**src/rtl/ps2_pkg.sv**
```systemverilog
// Shared PS/2 receiver types: frame FSM states and the scan-code prefix bytes.
package ps2_pkg;
  typedef enum logic [1:0] {IDLE, DATA, PARITY, STOP} Ps2_Frame_State;

  localparam logic [7:0] SC_EXTENDED = 8'hE0;
  localparam logic [7:0] SC_BREAK    = 8'hF0;
endpackage

```
**src/rtl/ps2_keyboard_receiver_frame_rx.sv**
```systemverilog
// PS/2 frame receiver: pin synchronisers, falling-edge detect, 11-bit frame FSM, timeout.
module ps2_frame_rx
  import ps2_pkg::*;
#(
  parameter int TIMEOUT_CYCLES = 100000,
  parameter int SYNC_STAGES    = 2
) (
  input  logic       Fast_Clock,
  input  logic       Reset,
  input  logic       PS2_Clk,
  input  logic       PS2_Data,
  output logic       byte_done,
  output logic [7:0] rx_byte,
  output logic       frame_err
);
  localparam int TW = $clog2(TIMEOUT_CYCLES);
  localparam logic [TW-1:0] T_LAST = TW'(TIMEOUT_CYCLES - 1);

  logic [SYNC_STAGES-1:0] clk_sync, dat_sync;
  logic                   sync_clk_prev;
  logic                   sync_clk, data, fall;

  Ps2_Frame_State state, state_n;
  logic [2:0]     bit_cnt;
  logic [7:0]     shift;
  logic           par;
  logic [TW-1:0]  tcnt;
  logic           timeout, done_d, err_d, good;

  // Synchronisers reset high so releasing Reset never manufactures a falling edge.
  always_ff @(posedge Fast_Clock or posedge Reset)
    if (Reset) begin
      clk_sync      <= '1;
      dat_sync      <= '1;
      sync_clk_prev <= 1'b1;
    end else begin
      clk_sync      <= {clk_sync[SYNC_STAGES-2:0], PS2_Clk};
      dat_sync      <= {dat_sync[SYNC_STAGES-2:0], PS2_Data};
      sync_clk_prev <= sync_clk;
    end

  assign sync_clk = clk_sync[SYNC_STAGES-1];
  assign data     = dat_sync[SYNC_STAGES-1];
  assign fall     = sync_clk_prev & ~sync_clk;
  assign good     = (^shift ^ par) & data;
  assign timeout  = (state != IDLE) && !fall && (tcnt == T_LAST);

  always_ff @(posedge Fast_Clock or posedge Reset)
    if (Reset) state <= IDLE;
    else       state <= state_n;

  always_comb begin
    state_n = state;
    if (timeout) state_n = IDLE;
    else if (fall)
      case (state)
        IDLE:    if (!data) state_n = DATA;
        DATA:    if (bit_cnt == 3'd7) state_n = PARITY;
        PARITY:  state_n = STOP;
        STOP:    state_n = IDLE;
        default: state_n = IDLE;
      endcase
  end

  always_comb begin
    done_d = 1'b0;
    err_d  = timeout;
    if (fall && state == IDLE && data) err_d = 1'b1;
    if (fall && state == STOP) begin
      done_d = good;
      err_d  = !good;
    end
  end

  always_ff @(posedge Fast_Clock or posedge Reset)
    if (Reset) begin
      bit_cnt   <= '0;
      shift     <= '0;
      par       <= 1'b0;
      tcnt      <= '0;
      byte_done <= 1'b0;
      frame_err <= 1'b0;
    end else begin
      byte_done <= done_d;
      frame_err <= err_d;
      if (fall || state == IDLE) tcnt <= '0;
      else if (tcnt != '1)       tcnt <= tcnt + 1'b1;
      if (fall)
        case (state)
          IDLE:    bit_cnt <= '0;
          DATA: begin
            shift   <= {data, shift[7:1]};
            bit_cnt <= bit_cnt + 3'd1;
          end
          PARITY:  par <= data;
          default: ;
        endcase
    end

  assign rx_byte = shift;
endmodule

```
**src/rtl/ps2_keyboard_receiver.sv**
```systemverilog
// PS/2 keyboard receiver: frame reception plus make/break/E0 decoding into the held-key byte.
module ps2_keyboard_receiver
  import ps2_pkg::*;
#(
  parameter int TIMEOUT_CYCLES = 100000,
  parameter int SYNC_STAGES    = 2
) (
  input  logic       Fast_Clock,
  input  logic       Reset,
  input  logic       PS2_Clk,
  input  logic       PS2_Data,
  output logic [7:0] Kb_Byte,
  output logic       Kb_Extended,
  output logic       Kb_Valid,
  output logic       Frame_Error
);
  logic       byte_done, frame_err;
  logic [7:0] rx_byte;
  logic       ext_pending, brk_pending;

  ps2_frame_rx #(
    .TIMEOUT_CYCLES(TIMEOUT_CYCLES),
    .SYNC_STAGES   (SYNC_STAGES)
  ) u_frame_rx (
    .Fast_Clock(Fast_Clock),
    .Reset     (Reset),
    .PS2_Clk   (PS2_Clk),
    .PS2_Data  (PS2_Data),
    .byte_done (byte_done),
    .rx_byte   (rx_byte),
    .frame_err (frame_err)
  );

  assign Frame_Error = frame_err;

  // A release only clears the outputs when it names the key actually held.
  always_ff @(posedge Fast_Clock or posedge Reset)
    if (Reset) begin
      Kb_Byte     <= '0;
      Kb_Extended <= 1'b0;
      Kb_Valid    <= 1'b0;
      ext_pending <= 1'b0;
      brk_pending <= 1'b0;
    end else begin
      Kb_Valid <= 1'b0;
      if (frame_err) begin
        ext_pending <= 1'b0;
        brk_pending <= 1'b0;
      end else if (byte_done) begin
        if (rx_byte == SC_EXTENDED)   ext_pending <= 1'b1;
        else if (rx_byte == SC_BREAK) brk_pending <= 1'b1;
        else if (brk_pending) begin
          if (rx_byte == Kb_Byte && ext_pending == Kb_Extended) begin
            Kb_Byte     <= '0;
            Kb_Extended <= 1'b0;
          end
          ext_pending <= 1'b0;
          brk_pending <= 1'b0;
        end else begin
          Kb_Byte     <= rx_byte;
          Kb_Extended <= ext_pending;
          Kb_Valid    <= 1'b1;
          ext_pending <= 1'b0;
        end
      end
    end
endmodule

```
**config.mk**
```make
export PLATFORM = ihp-sg13g2
export DESIGN_NAME = ps2_keyboard_receiver
export DESIGN_NICKNAME = d
export VERILOG_FILES = /design/src/rtl/ps2_pkg.sv /design/src/rtl/ps2_keyboard_receiver_frame_rx.sv /design/src/rtl/ps2_keyboard_receiver.sv
export SDC_FILE = /design/constraint.sdc
export NUM_CORES = 1
export LEC_CHECK = 0
export ABC_AREA = 1
export BUFFER_PORTS_ARGS = -buffer_cell sg13g2_buf_2
export CORE_ASPECT_RATIO = 1.75
export CORE_MARGIN = 30
export CORE_UTILIZATION = 59
export CTS_CLUSTER_DIAMETER = 50
export DETAILED_ROUTE_END_ITERATION = 6
export PLACE_DENSITY_LB_ADDON = 0.15
export SLEW_MARGIN = 40
export SYNTH_ARGS = -nofsm -noshare
export SYNTH_HDL_FRONTEND = slang
export SYNTH_HIERARCHICAL = 1
export SYNTH_SLANG_ARGS = --single-unit
```
**constraint.sdc**
```tcl
create_clock -name Fast_Clock -period 1.8 [get_ports Fast_Clock]
set_clock_uncertainty 0.2 [all_clocks]
set_input_delay 0.18 -clock Fast_Clock [delete_from_list [all_inputs] [get_ports Fast_Clock]]
set_output_delay 0.18 -clock Fast_Clock [all_outputs]
set_load 0.02 [all_outputs]
```
# Yosys cells after proc, flatten, opt, wreduce, memory -nomap -nowiden

Index checks and enable logic that the tools add are counted.

Register bits: 50
Input bits: 4
Logic and storage cells: 90

Add/sub/neg operators: 2
Equality and inequality tests: 15
Multiplexer cells: 28
Bitwise operators: 7
Reduce and logical (&&, ||, !) cells: 23

Operators by type and width:

| cell                    | count |
|---|---|
| $mux W17                | 2 |
| $mux W1                 | 18 |
| $add A17 B1 Y17 const B | 1 |
| $eq A17 B17 Y1 const B  | 1 |
| $ne A17 B17 Y1 const B  | 1 |
| $eq A8 B8 Y1 const B    | 2 |
| $mux W8                 | 2 |
| $reduce_and A2 Y1       | 5 |
| $reduce_bool A2 Y1      | 5 |
| $eq A8 B8 Y1            | 1 |
| $mux W2                 | 4 |
| $pmux W2 S4             | 1 |
| $reduce_xor A8 Y1       | 1 |
| $logic_and A1 B1 Y1     | 6 |
| $pmux W3 S2             | 1 |
| $reduce_and A5 Y1       | 1 |
| $eq A2 B2 Y1 const B    | 2 |
| $ne A2 B1 Y1 const B    | 2 |
| $not A1 Y1              | 4 |
| $add A3 B1 Y3 const B   | 1 |
| $eq A3 B3 Y1 const B    | 1 |
| $ne A3 B1 Y1 const B    | 1 |
| $ne A3 B2 Y1 const B    | 1 |
| $ne A3 B3 Y1 const B    | 1 |
| 8 further kinds         | 10 |

# Logic depth before layout (Yosys ltp)

Gate-level depths: netlist of the first run.

Depth after elaboration: 7
Gate-level depth with buffers: 10
Mapped depth without buffers: 10

# By module

The synthesis of the first run kept the hierarchy.

By module, submodules not included:

| module                | instances | cells each | area each (sq um) | sequential area each (sq um) |
|---|---|---|---|---|
| ps2_frame_rx          | 1         | 192        | 3255.0            | 1861.6 |
| ps2_keyboard_receiver | 1         | 86         | 1259.2            | 587.9 |

# Least setup slack after synthesis of the first run

Ideal clock, no wire load.

Kind: reg-to-reg
Start point: register u_frame_rx.tcnt[2]
End point: register u_frame_rx.tcnt[12]
Setup time: 0.122 ns
Arrival time: 1.000 ns
Data required time: 1.478 ns
Slack: 0.478 ns
Stages on the path, launching flop included: 10
Cell sequence: dfrbpq_1 nand2_1 nor2_2 nand4_1 nor3_2 nand4_1 buf_4 nand2_2 nand2_2 a21oi_2

Cells in the longest elaborated chain, start to end: 3
Elaborated cells between the ends (all ways): 5
Those cells by class: 1 x add/sub; 1 x eq/ne; 2 x mux; 1 x reduce/logical

Ends and longest elaborated chain:

| what                   | line                                 | source |
|---|---|---|
| from (decl)            | ps2_keyboard_receiver_frame_rx.sv:27 | `logic [TW-1:0] tcnt;` |
| from (signal assigned) | ps2_keyboard_receiver_frame_rx.sv:87 | `else if (tcnt != '1) tcnt <= tcnt + 1'b1;` |
| $add A17 B1 Y17        | ps2_keyboard_receiver_frame_rx.sv:87 |  |
| $mux W17               | ps2_keyboard_receiver_frame_rx.sv:87 |  |
| $mux W17               | ps2_keyboard_receiver_frame_rx.sv:86 | `if (fall \|\| state == IDLE) tcnt <= '0;` |

Parallel ways exist; a longest one is shown, timed or not. The select of a mux whose other input is x is not followed.
A chain may end at the register's enable or synchronous reset.

# Worst setup path in the final report of the first run

Start point: register u_frame_rx.tcnt[2]
End point: register u_frame_rx.tcnt[2]

Same word-level chain as after synthesis.

==> results of run 1 <==
==> cell usage after synthesis <==
master and count:
mux2_1 5, buf_8 1, a22oi_1 1, xnor2_1 10, nor3_2 8, inv_1 35
nor3_1 6, nand4_1 3, xor2_1 4, nand3b_1 1, nand2_1 53, buf_4 1
dfrbpq_1 50, buf_1 1, nand2_2 9, o21ai_1 12, nor2_2 2, nor4_1 1
nand2b_1 1, nand3_1 19, a21oi_1 14, buf_2 1, and3_1 3, a21oi_2 2
inv_8 1, nor2_1 26, and2_1 1, nor2b_1 5, nor2b_2 1, inv_4 1
==> logic make-up after synthesis <==
group / share of synthesized area
xor gates and xnor gates: 0.0450
and+or+nand+nor: 0.271
muxes: 0.0201
DFF: 0.543
AOI/OAI and AO/OA: 0.0611
buffers and inverters: 0.0607
==> layer usage <==
metal,part of all wire,track usage,vias up
Metal5,0.00015,0,-
Metal3,0.34,0.0568,42
Metal1,-,-,1014
Metal2,0.62,0.134,789
Metal4,0.032,0.00104,2
==> sequential cells by signal, summed over array words and instances (netlist names) <==
name / flops
u_frame_rx/byte_done: 1
u_frame_rx/rx_byte: 8
u_frame_rx/dat_sync: 2
u_frame_rx/bit_cnt: 3
Kb_Extended: 1
u_frame_rx/state: 2
Kb_Valid: 1
brk_pending: 1
Kb_Byte: 8
ext_pending: 1
u_frame_rx/clk_sync: 2
u_frame_rx/tcnt: 17
u_frame_rx/frame_err: 1
u_frame_rx/par: 1
u_frame_rx/sync_clk_prev: 1
==> per-stage QoR <==
| step | util | total power (W) |
|---|---|---|
| after floorplan | - | 0.00264 |
| after global placement | 0.628 | 0.00282 |
| after detailed placement | 0.628 | 0.00285 |
| after CTS | 0.658 | 0.00328 |
| after global routing | 0.658 | 0.00343 |
| final | 0.658 | 0.00325 |
==> worst reg2reg max path, stage by stage (launching register included) <==
cell and delay [ns]:
dfrbpq_1 0.22, nand2_1 0.08, nor2_2 0.09, nand4_1 0.19, nor3_2 0.17, nand4_1 0.14
buf_1 0.16, nand3_1 0.07, nand2_1 0.06, nor2_1 0.06
==> cell type report <==
cell class / instances / area share
multi-input cells: 187 / 0.365
clock buffers: 9 / 0.0266
repair buffers: 31 / 0.0584
inverters: 37 / 0.0447
flip-flops and latches: 50 / 0.499
clock inverters: 6 / 0.00665
==> power breakdown <==
part,internal [W],switching (W)
Sequential,0.00187,0.000200
Clock,0.000194,0.000235
Combinational,0.000354,0.000392
==> worst paths after layout <==
check	start	endpoint	slack, ns	cells past startpoint
setup / recovery	u_frame_rx/tcnt[2]	u_frame_rx/tcnt[2]	0.24	9
hold / removal	u_frame_rx/clk_sync[1]	u_frame_rx/sync_clk_prev	0.007	0
setup reg to reg	u_frame_rx/tcnt[2]	u_frame_rx/tcnt[2]	0.24	9
hold reg to reg	u_frame_rx/clk_sync[1]	u_frame_rx/sync_clk_prev	0.007	0
max in group asynchronous	Reset	u_frame_rx/tcnt[9]	1.01	3
min in group asynchronous	Reset	brk_pending	0.04	2
==> metrics.md, run 1 <==
| Metric | Value |
|---|---|
| Status | `completed` |
| Hold crit path type | `reg -> reg` |
| Number of port buffers | `14` |
| Final std cells w/o fill | `320` |
| Placed insts | `301` |
| Net count after synthesis | `282` |
| First-pass GRT wire length | `11.2 mm` |
| Die W | `126 um` |
| Number of routed nets with antenna violations | `0` |
| Clock Tree Root | `buf_4` |
| Metal3 wire length | `2.31 mm` |
| DRC | `0` |
| Post-Route Setup TNS | `0 ns` |
| Avg WL per Cell | `21.0 um` |
| Core area | `7460 um2` |
| Post-Synthesis Cell Area | `4510 um2` |
| WHS | `0.00703 ns` |
| Period Utilization, post-route | `0.869` |
| Die ar. | `22,200 um2` |
| Cts bufs inserted | `9` |
| Worst vdd ir | `6450 uV` |
| Via count | `1,847` |
| Max-slew violations | `0` |
| Startpoint types | `flop` |
| Ant diodes | `0` |
| Max_slew headroom | `0.896` |
| Tapcell count | `0` |
| Most frequent cells in the layout | `53 x nand2_1, 50 x dfrbpq_1, 41 x inv_1` |
| Number of global-route vias before repair | `1,779` |
| Crit path buf inv count | `1` |
| Setup bufs post-CTS | `0` |
| Library cells used by synthesis | `30` |
| P&R area growth vs syn | `8.76%` |
| Share of layout cells above drive strength 1 | `0.147` |
| CTS max path bufs | `2` |
| Crit Path Category | `reg -> reg` |
| Vert. Die Dim | `176 um` |
| Post-synthesis sequential area ratio | `0.543` |
| Crit-path cells | `nand2_1 -> nor2_2 -> nand4_1 -> nor3_2 -> nand4_1 -> buf_1 -> nand3_1 -> nand2_1 -> nor2_1` |
| Leakage | `177 nW` |
| CP Max Fanout | `6` |
| CTS hold repair buffers | `4` |
| Min Clock Period, post-route | `1.56 ns` |
| Share of the synthesized area in the top cell type | `0.543` |
| CP top delay family | `simple AND/OR/NAND/NOR gates` |
| Syn Area/Cell | `16.2 um2` |
| Pre-CTS WS | `0.270 ns` |
| Slowest cell on the critical path | `dfrbpq_1` |
| Initial antenna violation count | `0` |
| Latest clock arrival within the worst-skew pair | `0.23 ns` |
| Number of fill cells | `390` |
| Post-Synthesis Cells | `278` |
| Grt ovf | `0` |
| Routability cong. | `0.498` |
| Drt first pass iters | `4` |
| Metal2 WL | `4.18 mm` |
| Metal4 WL post-DR | `217 um` |
| P per Cell Area | `661 nW/um2` |
| CTS tree | `built` |
| Worst Path Required | `1.70 ns` |
| # H-tree levels | `3` |
| Largest net degree at the start of global routing | `9` |
| Ys Warns | `4` |
| # resized after CTS | `0` |
| Flops & latches, synth | `50` |
| WL final | `6.71 mm` |
| Clock transition at path regs | `0.05 ns` |
| Fin area | `4910 um2` |
| Yosys top cell by area | `dfrbpq_1` |
| DPL Wire Length | `5.24 mm` |
| Final setup violation count | `0` |
| CTS sink cnt | `50` |
| CP max stage delay | `0.22 ns` |
| GRT Util Overall | `0.0457` |
| Area taken by multi-input logic gates | `1790 um2` |
| Layout net count | `320` |
| Commonest non-fill, non-tap cell in the layout | `nand2_1` |
| Reg area | `2450 um2` |
| Max-cap violations | `0` |
| Row Count | `30` |
| Synth area leaders | `dfrbpq_1 54%, nand2_1 8.5%, inv_1 4.2%` |
| Area after DPL | `4680 um2` |
| Initial drt markers | `122` |
| Starting Density | `0.605` |
| CP endpoint kind | `flop` |
| Slew @ Worst Pin | `0.260 ns` |
| Fin. Hold Viols | `0` |
| Ports | `15` |
| CP arrival | `1.47 ns` |
| Max Clock Freq | `0.639 GHz` |
| Via density | `5.77` |
| Max-fanout violation count | `0` |
| Final WS setup | `0.236 ns` |
| RSZ-0062 raised after global routing | `false` |
No activity file was read; power rests on OpenSTA's default activity.
==> run 2, diff against run 1 <==
REMOVE_ABC_BUFFERS = 1   (was not set)
==> run 2 against run 1 <==
  * First-iteration DRC count down 14%
  * Fmax grew 2.6%
  * Register-to-register slack better by 0.04 ns
  * Power is essentially flat
  * Flip-flop and latch count is the same
  * Count of clock-buffer cells in the layout stayed put
  * Cell count unchanged
  * Die area unchanged
==> metrics.md, run 2 (synthesized netlist as in run 1, its figures left out) <==
| Metric | Value |
|---|---|
| Via density | `5.53` |
| Tapcell count | `0` |
| Period Utilization, post-route | `0.846` |
| Commonest non-fill, non-tap cell in the layout | `nand2_1` |
| Die W | `126 um` |
| RSZ-0062 raised after global routing | `false` |
| Share of layout cells above drive strength 1 | `0.147` |
| Final setup violation count | `0` |
| Number of port buffers | `14` |
| Layout net count | `320` |
| Status | `completed` |
| Die ar. | `22,200 um2` |
| Number of fill cells | `368` |
| Placed insts | `302` |
| Number of routed nets with antenna violations | `0` |
| Via count | `1,769` |
| Clock transition at path regs | `0.05 ns` |
| Largest net degree at the start of global routing | `9` |
| CP Max Fanout | `7` |
| Fin. Hold Viols | `0` |
| GRT Util Overall | `0.0434` |
| Number of global-route vias before repair | `1,737` |
| Cts bufs inserted | `9` |
| # resized after CTS | `0` |
| Grt ovf | `0` |
| P&R area growth vs syn | `8.56%` |
| Core area | `7460 um2` |
| Slew @ Worst Pin | `0.259 ns` |
| Area taken by multi-input logic gates | `1790 um2` |
| # H-tree levels | `3` |
| Final std cells w/o fill | `320` |
| CP arrival | `1.44 ns` |
| Drt first pass iters | `4` |
| Ant diodes | `0` |
| Vert. Die Dim | `176 um` |
| Crit Path Category | `reg -> reg` |
| Max-slew violations | `0` |
| Worst vdd ir | `3790 uV` |
| Row Count | `30` |
| Initial antenna violation count | `0` |
| Latest clock arrival within the worst-skew pair | `0.23 ns` |
| Largest Register | `u_frame_rx/tcnt` |
| Clock Tree Root | `buf_4` |
| Largest register FFs | `17` |
| CTS max path bufs | `2` |
| DPL Wire Length | `5.06 mm` |
| Avg WL per Cell | `20.3 um` |
| Max-fanout violation count | `0` |
| Min Clock Period, post-route | `1.52 ns` |
| Max_slew headroom | `0.897` |
| Reg area | `2450 um2` |
| Worst Path Required | `1.71 ns` |
| CTS sink cnt | `50` |
| CP endpoint kind | `flop` |
| DRC | `0` |
| Max Clock Freq | `0.656 GHz` |
| Starting Density | `0.605` |
| First-pass GRT wire length | `10.7 mm` |
| Ports | `15` |
| Startpoint types | `flop` |
| Max-cap violations | `0` |
| Hold crit path type | `reg -> reg` |
| Routability cong. | `0.501` |
| Most frequent cells in the layout | `53 x nand2_1, 50 x dfrbpq_1, 41 x inv_1` |
| CTS tree | `built` |
| Post-Route Setup TNS | `0 ns` |
| Initial drt markers | `105` |
| P per Cell Area | `663 nW/um2` |
| Leakage | `183 nW` |
| WL final | `6.51 mm` |
-- run 2: cell count changes in the layout (fill, tap and decap cells not counted), sizes merged --
cell / before / now
buf: 36 / 37
dlygate4sd3: 4 / 3
-- run 2: metrics by stage --
| step | worst slack (ns) | power, W | utilization | hold slack, ns | cell area (um2) |
|---|---|---|---|---|---|
| after detailed placement | 0.281 | 0.00284 | 0.629 | -0.0139 | 4690 |
| after global placement | 0.349 | 0.00283 | 0.629 | -0.0148 | 4690 |
| after CTS | 0.268 | 0.00328 | 0.657 | 0.000840 | 4900 |
| final | 0.276 | 0.00325 | 0.657 | 0.000357 | 4900 |
| after global routing | 0.114 | 0.00343 | 0.657 | 0.00613 | 4900 |
| after floorplan | 0.203 | 0.00263 | - | -0.0164 | 4460 |
-- run 2: final cells by class --
cell class,count,area share
Clock inverter,6,0.00666
Sequential cell,50,0.500
Clock buffer,9,0.0267
Timing Repair Buffer,31,0.0566
Inverter,37,0.0448
Multi-Input combinational cell,187,0.365
-- run 2: worst paths after layout --
| check | depth (start not counted) | slack [ns] | to | startpoint |
|---|---|---|---|---|
| min in group asynchronous | 2 | 0.04 | brk_pending | Reset |
| setup reg to reg | 10 | 0.28 | u_frame_rx/tcnt[2] | u_frame_rx/tcnt[2] |
| hold / removal | 0 | 0.0004 | u_frame_rx/dat_sync[1] | u_frame_rx/dat_sync[0] |
| setup / recovery | 10 | 0.28 | u_frame_rx/tcnt[2] | u_frame_rx/tcnt[2] |
| max in group asynchronous | 4 | 0.94 | u_frame_rx/dat_sync[0] | Reset |
| hold reg to reg | 0 | 0.0004 | u_frame_rx/dat_sync[1] | u_frame_rx/dat_sync[0] |
-- run 2: routing by layer --
metal / track usage / routed length [um] / vias to the layer above
Metal5: 0 / 0 / -
Metal4: 0.000418 / 210 / 0
Metal3: 0.0536 / 2320 / 32
Metal2: 0.128 / 3980 / 727
Metal1: - / - / 1010
-- run 2: power by group --
part | internal, W | total, W | switching [W]
Combinational | 0.000353 | 0.000747 | 0.000394
Sequential | 0.00187 | 0.00207 | 0.000200
Clock | 0.000194 | 0.000431 | 0.000237
-- run 2: timing repair --
action                                  4_1_cts  5_1_grt
endpoints found under the setup margin        0        0
hold buffers                                  3        0
hold endpoints to repair                      3        0
setup buffers                                 0        0
-- run 2: worst max-delay path: stages, from the launching register on --
cell,delay (ns)
dfrbpq_1,0.22
nand2_1,0.07
nor2_2,0.09
nand4_1,0.18
nor3_2,0.16
nand4_1,0.14
buf_1,0.17
nand2_2,0.05
nand2_1,0.05
nand2_1,0.04
nor2_1,0.03
==> run 3, diff against run 2 <==
CORE_UTILIZATION = 54   (was 59)
clock period = 1.4 ns   (was 1.8 ns; I/O delays follow)
==> run 3 against run 2 <==
  * The flow now finishes with violations (setup timing)
  * Flip-flop and latch count is the same
  * Via count up 11%
  * Worst setup slack got worse by 0.33 ns
  * Register-to-register slack lost 0.33 ns
  * Power grew 31%
  * Sequential power grew 28%
  * Highest routed layer unchanged
  * Global-route usage grew 0.097 points
  * Cell area increased by 6.1%
  * Core utilization fell by 1.0 points
  * Largest cell class unchanged
  * Cell count grew 9.4%
==> metrics.md, run 3 (synthesized netlist as in run 1, its figures left out) <==
| Metric | Value |
|---|---|
| Status | `finished with violations` |
| Failing checks | `setup timing` |
| CP max stage delay | `0.20 ns` |
| CP arrival | `1.36 ns` |
| Max-slew violations | `0` |
| Period Utilization, post-route | `1.04` |
| Commonest non-fill, non-tap cell in the layout | `nand2_1` |
| Number of port buffers | `14` |
| Cts bufs inserted | `9` |
| Ant diodes | `0` |
| # H-tree levels | `3` |
| Tapcell count | `0` |
| Vert. Die Dim | `181 um` |
| DPL Wire Length | `5.23 mm` |
| Worst vdd ir | `6660 uV` |
| Die ar. | `23,400 um2` |
| WL final | `7.29 mm` |
| Overall power | `0.00426 W` |
| Starting Density | `0.561` |
| Final setup violation count | `12` |
| CTS max path bufs | `2` |
| Initial antenna violation count | `0` |
| P per Cell Area | `820 nW/um2` |
| Leakage | `199 nW` |
| Largest net degree at the start of global routing | `9` |
| Max-cap violations | `0` |
| CP startpoint | `u_frame_rx/tcnt[5]` |
| CP Max Fanout | `8` |
| Via density | `5.62` |
| Fin area | `5200 um2` |
| Most frequent cells in the layout | `51 x nand2_1, 45 x dfrbpq_1, 40 x inv_1` |
| Fin. Hold Viols | `0` |
| Final WS setup | `-0.0497 ns` |
| Slowest cell on the critical path | `dfrbpq_2` |
| Grt ovf | `0` |
| Drt first pass iters | `4` |
| Largest register FFs | `17` |
| Number of fill cells | `427` |
| Avg WL per Cell | `20.8 um` |
| Initial drt markers | `129` |
| Number of routed nets with antenna violations | `0` |
| Worst setup path endpoint | `u_frame_rx/tcnt[12]` |
| Worst R2R End | `u_frame_rx/tcnt[12]` |
| Routability cong. | `0.482` |
| FF-to-FF path depth | `9` |
| Clock transition at path regs | `0.05 ns` |
| CTS tree | `built` |
| Share of layout cells above drive strength 1 | `0.209` |
| R2R Path Start | `u_frame_rx/tcnt[5]` |
| CP endpoint kind | `flop` |
| Max_slew headroom | `0.898` |
| Layout net count | `350` |
| Area after DPL | `4780 um2` |
| Hold crit path type | `reg -> reg` |
| Crit-path cells | `nand2_1 -> inv_2 -> nand4_1 -> nor3_2 -> nand4_1 -> buf_4 -> nand2_2 -> nand2_2 -> a21oi_2` |
| Register-to-Register Setup Slack | `-0.05 ns` |
| Latest clock arrival within the worst-skew pair | `0.23 ns` |
| Slew @ Worst Pin | `0.255 ns` |
| Ports | `15` |
| Die W | `129 um` |
| Crit Path Category | `reg -> reg` |
| Largest Register | `u_frame_rx/tcnt` |
| RSZ-0062 raised after global routing | `true` |
| P&R area growth vs syn | `15.2%` |
| DRC | `0` |
| CTS sink cnt | `50` |
| Clock Tree Root | `buf_4` |
| Max Clock Freq | `0.690 GHz` |
| First-pass GRT wire length | `11.7 mm` |
| Worst Path Required | `1.31 ns` |
| Startpoint types | `flop` |
| Max-fanout violation count | `0` |
| Min Clock Period, post-route | `1.45 ns` |
| Number of global-route vias before repair | `1,965` |
| GRT Util Overall | `0.0444` |
| Row Count | `31` |
| Via count | `1,967` |
| Core area | `8040 um2` |
==> run 3: changes by cell type in the layout (fill, tap and decap cells not counted), moves of 4 or more <==
| cell | before | now |
|---|---|---|
| dfrbpq_1 | 50 | 45 |
| buf_1 | 14 | 29 |
| dfrbpq_2 | 0 | 5 |
| buf_2 | 14 | 26 |
| nor2_2 | 2 | 6 |
| nor2_1 | 26 | 22 |
==> run 3: stage by stage <==
step | hold slack, ns | util | std cells | setup WS (ns) | TNS, ns
final | 0.00972 | 0.647 | 350 | -0.0497 | -0.420
after global routing | 0.0217 | 0.647 | 350 | -0.151 | -1.93
after CTS | 0.0124 | 0.640 | 348 | 0.00192 | 0
after detailed placement | -0.0158 | 0.595 | 313 | -0.0288 | -0.0937
after global placement | -0.0150 | 0.595 | 313 | 0.0549 | 0
after floorplan | -0.0164 | - | 274 | -0.197 | -2.23
==> run 3: worst min-delay path by stage <==
stage / from / end / slack [ns] / cells past startpoint
after CTS: u_frame_rx/clk_sync[1] / u_frame_rx/sync_clk_prev / 0.01 / 0
after global routing: u_frame_rx/clk_sync[1] / u_frame_rx/sync_clk_prev / 0.02 / 0
final: u_frame_rx/clk_sync[1] / u_frame_rx/sync_clk_prev / 0.01 / 0
after floorplan: u_frame_rx/clk_sync[0] / u_frame_rx/clk_sync[1] / -0.02 / 0
after global placement: u_frame_rx/clk_sync[0] / u_frame_rx/clk_sync[1] / -0.02 / 0
after detailed placement: u_frame_rx/clk_sync[0] / u_frame_rx/clk_sync[1] / -0.02 / 0
==> run 3: final cells by class <==
class,count,area [um2],share of cell area
sequential,50,2460,0.473
multi-input combinational,187,1820,0.349
timing repair buffer,61,543,0.104
inverter,37,221,0.0426
clock inverter,6,32.7,0.00628
clock buffer,9,131,0.0251
==> run 3: where the power goes <==
part,switching (W),internal (W)
sequential,0.000228,0.00241
combinational,0.000561,0.000496
clock,0.000314,0.000250
==> run 3: routing by layer <==
metal | vias up | track usage | part of all wire | wire, um
Metal4 | 0 | 0.00388 | 0.040 | 292
Metal5 | - | 0 | 0 | 0
Metal3 | 43 | 0.0537 | 0.35 | 2560
Metal2 | 855 | 0.128 | 0.61 | 4430
Metal1 | 1069 | - | - | -
==> run 3: critical path: cells and delay by family (launching register included) <==
kind | cells | cell delay [ns]
buffers and inverters | 2 | 0.21
AO/OA/AOI/OAI | 1 | 0.06
AND/OR/NAND/NOR | 6 | 0.66
flip-flops | 1 | 0.20
==> run 3: repair_timing <==
item                       4_1_cts  5_1_grt
hold buffers                     5        0
hold endpoints to repair        10        0
pin swaps                        3        5
resized for setup                2       15
setup endpoints to repair       10       20
setup buffers                   15        3
